`src/rtl/alu_pkg.sv`:
```
// alu_pkg: shared constants for the ALU operand stage.
// Holds the ALU control codes, the R-type opcode and the funct encodings.
package alu_pkg;

   typedef logic [2:0] alu_ctrl_t;

   localparam alu_ctrl_t ALU_NOP = 3'b000;
   localparam alu_ctrl_t ALU_ADD = 3'b001;
   localparam alu_ctrl_t ALU_SUB = 3'b010;
   localparam alu_ctrl_t ALU_SLT = 3'b011;
   localparam alu_ctrl_t ALU_AND = 3'b100;
   localparam alu_ctrl_t ALU_OR  = 3'b101;
   localparam alu_ctrl_t ALU_XOR = 3'b110;
   localparam alu_ctrl_t ALU_NOR = 3'b111;

   localparam logic [5:0] OPC_RTYPE  = 6'h00;

   localparam logic [5:0] FUNCT_ADD = 6'h20;
   localparam logic [5:0] FUNCT_SUB = 6'h22;
   localparam logic [5:0] FUNCT_SLT = 6'h2A;
   localparam logic [5:0] FUNCT_AND = 6'h24;
   localparam logic [5:0] FUNCT_OR  = 6'h25;
   localparam logic [5:0] FUNCT_XOR = 6'h26;
   localparam logic [5:0] FUNCT_NOR = 6'h27;

endpackage

```
`src/rtl/alu_operand_stage_regfile.sv`:
```
// regfile_2r1w: NREGS x XLEN register file, 2 async reads, 1 sync write.
// Ports: clk, rst_n (sync, active low), i_we/i_waddr/i_wdata write port,
// i_ra1/i_ra2 read indices, o_rd1/o_rd2 read data. Index 0 reads as zero.
// Macro ALU_OPERAND_WB_BYPASS_EN forwards a same-cycle write to the reads.
module regfile_2r1w
   import alu_pkg::*;
#(
   parameter int NREGS = 32,
   parameter int XLEN  = 32,
   parameter int AW    = $clog2(NREGS)
) (
   input  logic            clk,
   input  logic            rst_n,
   input  logic            i_we,
   input  logic [AW-1:0]   i_waddr,
   input  logic [XLEN-1:0] i_wdata,
   input  logic [AW-1:0]   i_ra1,
   input  logic [AW-1:0]   i_ra2,
   output logic [XLEN-1:0] o_rd1,
   output logic [XLEN-1:0] o_rd2
);

   logic [XLEN-1:0] r_mem [NREGS];
   logic [XLEN-1:0] w_rd1;
   logic [XLEN-1:0] w_rd2;

   always_ff @(posedge clk) begin
      if (!rst_n) begin
         for (int i = 0; i < NREGS; i++) begin
            r_mem[i] <= '0;
         end
      end else if (i_we && (i_waddr != '0)) begin
         r_mem[i_waddr] <= i_wdata;
      end
   end

   // Zero-index check comes last so r0 wins over any bypass.
   always_comb begin
      w_rd1 = r_mem[i_ra1];
      w_rd2 = r_mem[i_ra2];
`ifdef ALU_OPERAND_WB_BYPASS_EN
      if (i_we && (i_waddr == i_ra1)) w_rd1 = i_wdata;
      if (i_we && (i_waddr == i_ra2)) w_rd2 = i_wdata;
`endif
      if (i_ra1 == '0) w_rd1 = '0;
      if (i_ra2 == '0) w_rd2 = '0;
   end

   assign o_rd1 = w_rd1;
   assign o_rd2 = w_rd2;

endmodule

```
`src/rtl/alu_operand_stage.sv`:
```
// alu_operand_stage: R-type decode and operand fetch ahead of the ALU.
// In: clk, rst_n, in_valid/instr, flush, wb_en/wb_addr/wb_data, out_ready.
// Out: in_ready, out_valid, DR1, DR2, ALUControl, rd, illegal.
// Macro ALU_OPERAND_WB_BYPASS_EN enables write-back to operand bypass.
module alu_operand_stage
   import alu_pkg::*;
#(
   parameter int NREGS = 32,
   parameter int XLEN  = 32
) (
   input  logic            clk,
   input  logic            rst_n,
   input  logic            in_valid,
   output logic            in_ready,
   input  logic [31:0]     instr,
   input  logic            flush,
   input  logic            wb_en,
   input  logic [4:0]      wb_addr,
   input  logic [XLEN-1:0] wb_data,
   output logic            out_valid,
   input  logic            out_ready,
   output logic [XLEN-1:0] DR1,
   output logic [XLEN-1:0] DR2,
   output logic [2:0]      ALUControl,
   output logic [4:0]      rd,
   output logic            illegal
);

   logic [5:0]      w_opc;
   logic [4:0]      w_rs;
   logic [4:0]      w_rt;
   logic [4:0]      w_rd;
   logic [5:0]      w_funct;
   logic            w_unused_shamt;
   logic [XLEN-1:0] w_rd1;
   logic [XLEN-1:0] w_rd2;
   alu_ctrl_t       w_ctrl;
   logic            w_illegal;
   logic            w_accept;

   logic            r_valid;
   logic [XLEN-1:0] r_dr1;
   logic [XLEN-1:0] r_dr2;
   alu_ctrl_t       r_ctrl;
   logic [4:0]      r_rd;
   logic            r_illegal;

   assign w_opc          = instr[31:26];
   assign w_rs           = instr[25:21];
   assign w_rt           = instr[20:16];
   assign w_rd           = instr[15:11];
   assign w_funct        = instr[5:0];
   assign w_unused_shamt = ^instr[10:6];

   regfile_2r1w #(
      .NREGS (NREGS),
      .XLEN  (XLEN),
      .AW    (5)
   ) u_rf (
      .clk     (clk),
      .rst_n   (rst_n),
      .i_we    (wb_en),
      .i_waddr (wb_addr),
      .i_wdata (wb_data),
      .i_ra1   (w_rs),
      .i_ra2   (w_rt),
      .o_rd1   (w_rd1),
      .o_rd2   (w_rd2)
   );

   always_comb begin
      w_ctrl    = ALU_NOP;
      w_illegal = 1'b1;
      if (w_opc == OPC_RTYPE) begin
         w_illegal = 1'b0;
         unique case (w_funct)
            FUNCT_ADD: w_ctrl = ALU_ADD;
            FUNCT_SUB: w_ctrl = ALU_SUB;
            FUNCT_SLT: w_ctrl = ALU_SLT;
            FUNCT_AND: w_ctrl = ALU_AND;
            FUNCT_OR:  w_ctrl = ALU_OR;
            FUNCT_XOR: w_ctrl = ALU_XOR;
            FUNCT_NOR: w_ctrl = ALU_NOR;
            default:   w_illegal = 1'b1;
         endcase
      end
   end

   // Single output register: a new entry may enter as the old one leaves.
   assign in_ready = !r_valid || out_ready;
   assign w_accept = in_valid && in_ready && !flush;

   always_ff @(posedge clk) begin
      if (!rst_n) begin
         r_valid   <= 1'b0;
         r_dr1     <= '0;
         r_dr2     <= '0;
         r_ctrl    <= ALU_NOP;
         r_rd      <= '0;
         r_illegal <= 1'b0;
      end else if (flush) begin
         r_valid <= 1'b0;
      end else if (w_accept) begin
         r_valid   <= 1'b1;
         r_dr1     <= w_rd1;
         r_dr2     <= w_rd2;
         r_ctrl    <= w_ctrl;
         r_rd      <= w_rd;
         r_illegal <= w_illegal;
      end else if (out_ready) begin
         r_valid <= 1'b0;
      end
   end

   assign out_valid  = r_valid;
   assign DR1        = r_dr1;
   assign DR2        = r_dr2;
   assign ALUControl = r_ctrl;
   assign rd         = r_rd;
   assign illegal    = r_illegal;

endmodule

```
`config.mk`:
```
export PLATFORM = ihp-sg13g2
export DESIGN_NAME = alu_operand_stage
export DESIGN_NICKNAME = d
export VERILOG_FILES = /design/src/rtl/alu_pkg.sv /design/src/rtl/alu_operand_stage_regfile.sv /design/src/rtl/alu_operand_stage.sv
export SDC_FILE = /design/constraint.sdc
export NUM_CORES = 2
export LEC_CHECK = 0
export BUFFER_PORTS_ARGS = -buffer_cell sg13g2_buf_1
export CORE_MARGIN = 20
export CORE_UTILIZATION = 40
export CTS_CLUSTER_SIZE = 7
export DETAILED_ROUTE_END_ITERATION = 16
export GPL_ROUTABILITY_DRIVEN = 0
export SYNTH_ARGS = -nofsm -noshare
export SYNTH_HDL_FRONTEND = slang
export SYNTH_SLANG_ARGS = --single-unit
```
`constraint.sdc`:
```
create_clock -name clk -period 1.4 [get_ports clk]
set_input_delay 0 -clock clk [delete_from_list [all_inputs] [get_ports clk]]
set_output_delay 0 -clock clk [all_outputs]
set_load 0.03 [all_outputs]
```
# Word-level counts from Yosys, hierarchy flattened
# Memories as Yosys holds them, arrays and structs flattened.
# Cells that the tools add are included.
[word_totals]
ramBits = 1024
n_memories = 1
regBits = 74
latch_bits = 0
output_inout_bits = 75
rom_bits = 0
[memory_table]
columns = ["memory", "depth", "width", "read_ports", "rd_clocked_by_memory_dff", "wr", "line", "text"]
rows = [
  ["u_rf.r_mem", 32, 32, 2, 0, 32, "alu_operand_stage_regfile.sv:23", "logic [XLEN-1:0] r_mem [NREGS];"],
]
[classes]
multipliers = 0
n_shift = 0
reduce_logical = 15
bitwise = 2
mux = 15
n_addsub = 0
div = 0
order_cmp = 0
eq_ne = 7
[ops]
columns = ["cell", "count"]
rows = [
  ["32-bit two-way mux", 3],
  ["6-bit == test, second input constant", 7],
  ["32-bit OR reduction", 1],
  ["3-bit case mux with 7 select lines", 1],
  ["5-bit logical NOT", 2],
  ["1-bit two-way mux", 9],
  ["7-bit OR reduction", 1],
  ["6-bit logical NOT", 1],
  ["5-bit two-way mux", 1],
  ["5-bit nonzero test", 1],
  ["1-bit logical AND", 3],
  ["3-bit two-way mux", 1],
  ["1-bit logical NOT", 2],
  ["1-bit NOT", 2],
  ["2-bit AND reduction", 1],
  ["2-bit nonzero test", 1],
  ["2-bit OR reduction", 1],
  ["1-bit logical OR", 1],
]

# Depth between registers and ports, before layout
[logic_depth]
depth_word = 7
depth_mapped = 10
ltp_nobuf = 6

# Cells and area by module
# A second synthesis with hierarchy kept.
[unflattened]
cells_unflattened = 6217
area_unflattened_um2 = 114380.0
[modules_own_cells]
columns = ["module", "cells_each", "area_each_um2", "n_inst", "seq_area_each_um2"]
rows = [
  ["regfile_2r1w", 5880, 108399.8, 1, 48596.9],
  ["alu_operand_stage", 337, 5980.2, 1, 3625.2],
]

# Least setup slack after synthesis
# Ideal clock, no wire load.
[synth_timing]
kind = "register to register"
start = "register r_valid (netlist: out_valid)"
end = "register r_dr1[25] (netlist: DR1[25])"
path_buffers = 4
synth_period_minus_slack_ps = 1191
setup_time_ps = 138
t_arrival_ps = 1053
stages_incl_launch_ff = 10
path_slack_ps = 209
required_ps = 1262
path_cell_list = "dfrbpq_1 > nand2b_1 > buf_2 > and2_1 > buf_8 > and2_1 > buf_4 > buf_4 > a21oi_1 > a221oi_1"
[synth_via]
elab_chain_len = 5
[synth_lines]
columns = ["item", "line", "text"]
rows = [
  ["start, declared", "alu_operand_stage.sv:41", "logic r_valid;"],
  ["start signal, assigned", "alu_operand_stage.sv:95", "r_valid <= 1'b0;"],
  ["start signal, assigned", "alu_operand_stage.sv:102", "r_valid <= 1'b0;"],
  ["start signal, assigned", "alu_operand_stage.sv:104", "r_valid <= 1'b1;"],
  ["1-bit logical NOT", "alu_operand_stage.sv:90", "assign in_ready = !r_valid || out_ready;"],
  ["1-bit logical OR", "alu_operand_stage.sv:90", ""],
  ["named net in_ready", "alu_operand_stage.sv:14", "output logic in_ready,"],
  ["1-bit logical AND (2 in series)", "alu_operand_stage.sv:91", "assign w_accept = in_valid && in_ready && !flush;"],
  ["2-bit AND reduction (no line)", "n/a", ""],
  ["end signal, assigned", "alu_operand_stage.sv:105", "r_dr1 <= w_rd1;"],
  ["end, declared", "alu_operand_stage.sv:42", "logic [XLEN-1:0] r_dr1;"],
]
# The timed path passes the listed nets, and every way through them passes these cells.
# A chain may end at the register's enable or synchronous reset.

==> results.json <==
{
  "status": "complete, but fails checks",
  "drv_slew": 0,
  "reg2reg_depth": 7,
  "required_ps": 1700,
  "crit_buf_inv": 4,
  "cp_top_family": "buffers and inverters",
  "leakage_nw": 9946,
  "clock-sinks": 1066,
  "n_tap_cell": 0,
  "place_area_mm2": 0.1281,
  "worstPathArrival_ps": 1780,
  "crit_type": "input pin to register",
  "clk_pin_slew_ps": 20,
  "hpwlAfterDp_mm": 251.8,
  "finalWirelength_mm": 317.5,
  "cts_made_buffers": 202,
  "fin_cells": 8255,
  "yosysWarnings": 1,
  "fin_ws_ps": -81.04,
  "critPathCaptureType": "register",
  "final_antenna_net_count": 0,
  "row_count": 140,
  "setup_viol": 87,
  "syn_avg_cell_area_um2": 18.45,
  "relSlewSlack_pct": 80.70,
  "die_x_um": 574.9,
  "dieArea_mm2": 0.3306,
  "drc": 0,
  "grt_max_degree": 17,
  "design_area_mm2": 0.1387,
  "wl_metal2_mm": 152.7,
  "drive_gt1_share_pct": 11.59,
  "r2r_slack_ps": 80,
  "cp-startpoint": "rst_n",
  "ys_ff_latch": 1066,
  "grt_pass1_vias": 52280,
  "start_util_pct": 40.45,
  "fin_skew_ps": 10.71,
  "synth_cell_types": 36,
  "hold_violations": 0,
  "ir_drop_mv": 26.34,
  "max_stage_delay_ps": 340,
  "fmax_mhz": 675.2,
  "path_depth": 9,
  "slowest_stage": "dlygate4sd3_1",
  "grtUsageTotal_pct": 12.06,
  "fin_nets": 8323,
  "metal4_length_mm": 23.01,
  "clk_path_buf_depth": 4,
  "drtPass1Iterations": 7,
  "clk_latency_ps": 440,
  "cap_violations": 0,
  "fin_crit_ps": 1481,
  "area_growth_pct": 21.20,
  "ios": 150,
  "crit_fanout": 8,
  "post-route-period-util_pct": 105.8,
  "drv_fanout": 1,
  "fin_tns_setup_ps": -2276,
  "fillers": 15850,
  "cts_max_level": 5,
  "cts_root_buf": "buf_16",
  "antenna_found_initial": 14,
  "rsz0062_at_grt": "yes",
  "metal3_length_mm": 140.6,
  "netlist_area_mm2": 0.1145,
  "tightest_slew_ps": 483.9,
  "core_region_area_mm2": 0.2830,
  "min_path_type": "input pin to register",
  "vias_per_cell": 6.540,
  "violations": "fanout limit, setup timing",
  "cp-start-kind": "input pin",
  "worst_path_most_repeated_cell": "nand2_1",
  "grt_pass1_wl_mm": 447.2,
  "r2r_end": "DR2[0]$_SDFFE_PN0P_",
  "wire_per_inst_um": 38.47,
  "p_per_area_mw_per_mm2": 572.7,
  "port-buffer-count": 144,
  "num_vias": 53990,
  "worstPathCellList": "dlygate4sd3_1 -> buf_1 -> and3_1 -> nand2_1 -> nor2_1 -> buf_4 -> buf_2 -> nand2_1 -> o21ai_1",
  "r2r-start": "out_valid$_SDFFE_PP0P_",
  "grt_overflow_total": 0,
  "synth_cells": 6204,
  "die_h_um": 574.9,
  "cts_tree": "built",
  "endpoint": "u_rf.r_mem[22][22]$_SDFFCE_PN0P_",
  "ys_seq_area_share_pct": 45.63,
  "drtIter0Drc": 4403,
  "numPlacedInstances": 7978
}
[stage by stage]
step | hold slack (ps) | power (mW) | setup WS (ps) | utilization [%]
6_report | 155.6 | 79.45 | -81.04 | 49.03
3_5_place_dp | 143.4 | 47.25 | -409.0 | 45.25
3_3_place_gp | 138.5 | 47.20 | -148.1 | 45.25
2_1_floorplan | 58.14 | 45.59 | 209.0 | -
5_1_grt | 31.29 | 80.86 | -23.33 | 49.02
4_1_cts | 10.08 | 79.27 | 0.8120 | 49.00
[cells in the final DEF, fill, tap and decap left out, drive strengths merged, types with 3 or more instances in the layout]
| cell type | count |
|---|---|
| a21o | 12 |
| a21oi | 85 |
| a221oi | 78 |
| a22oi | 117 |
| and2 | 28 |
| and3 | 8 |
| and4 | 3 |
| buf | 1636 |
| dfrbpq | 1066 |
| dlygate4sd3 | 63 |
| inv | 51 |
| mux2 | 182 |
| mux4 | 433 |
| nand2 | 1932 |
| nand2b | 44 |
| nand3 | 124 |
| nand3b | 6 |
| nand4 | 13 |
| nor2 | 110 |
| nor2b | 18 |
| nor3 | 27 |
| nor4 | 5 |
| o21ai | 1137 |
| or2 | 8 |
| tiehi | 1066 |
[worst min-delay path, delay by kind of cell]
kind / cells / cell delay (ps)
buf+inv: 2 / 290
simple gates: 2 / 210
compound gates: 1 / 40
[final cells by class]
cell class	count	area, um^2	area share [%]
repair buffers	1489	17550	12.65
diodes	1	5.443	0.003924
tie cells	1066	7737	5.577
clock buffers	210	9526	6.866
multi-input cells	4372	51390	37.04
inverters	51	297.6	0.2145
flip-flops and latches	1066	52220	37.64
[cells in the mapped netlist (all sizes together)]
cell type	number	share of area, %
or3	1	0.011
a21o	12	0.13
a21oi	85	0.67
a221oi	78	0.99
mux2	182	2.9
inv	51	0.26
nor4	5	0.048
nor2b	18	0.14
buf	714	9.3
nor3	27	0.22
and3	8	0.089
nor2	110	0.74
nand4	13	0.12
and2	28	0.22
nand3b	6	0.067
or4	1	0.013
nand2	1932	13
dfrbpq	1066	46
a22oi	117	1.1
mux4	433	14
o21ai	1137	9.0
tiehi	1	0.0063
nand2b	44	0.35
nand3	124	0.98
or2	8	0.063
and4	3	0.038
[registers in the layout (all words and copies together) (netlist names)]
register / cells
DR2: 32
illegal: 1
DR1: 32
ALUControl: 3
u_rf.r_mem: 992
out_valid: 1
rd: 5
[where the power goes]
part           total [mW]  internal [mW]  switching, mW
logic                5.43           2.55           2.88
clock network        32.3           21.8           10.4
registers            41.8           41.6          0.154
total                79.4           66.0           13.5
[cell families (layout without fill, tap and decap cells)]
kind of cell / after synthesis / in the layout / share of synthesized area (%)
AOI/OAI and AO/OA: 1429 / 1429 / 11.92
buffers and inverters: 765 / 1750 / 9.513
DFF: 1066 / 1066 / 45.63
muxes: 615 / 615 / 17.30
other: 1 / 1067 / 0.006341
and+or+nand+nor: 2328 / 2328 / 15.64
[worst min path at each step]
stage                           from                              end  slack (ps)  depth (start not counted)
final                     wb_addr[0]  u_rf.r_mem[7][22]$_SDFFCE_PN0P_         160                          5
after global routing      wb_addr[0]  u_rf.r_mem[7][22]$_SDFFCE_PN0P_          30                          5
after CTS                 wb_addr[0]  u_rf.r_mem[7][22]$_SDFFCE_PN0P_          10                          5
after detailed placement       flush           out_valid$_SDFFE_PP0P_         140                          2
after global placement         flush           out_valid$_SDFFE_PP0P_         140                          2
after floorplan                flush           out_valid$_SDFFE_PP0P_          60                          1
[repair_timing]
action | in CTS | in global routing
hold buffers | 63 | 0
gates resized for setup | 8 | 7
setup endpoints to repair | 53 | 48
setup buffers | 0 | 3
hold endpoints to repair | 758 | 0
[layer usage]
layer   global-route usage [%]  share of wire, %
Metal3                   19.41                44
Metal5                  0.1244              0.39
Metal2                   28.69                48
Metal4                  0.9136               7.2
(Power assumes the default switching activity.)
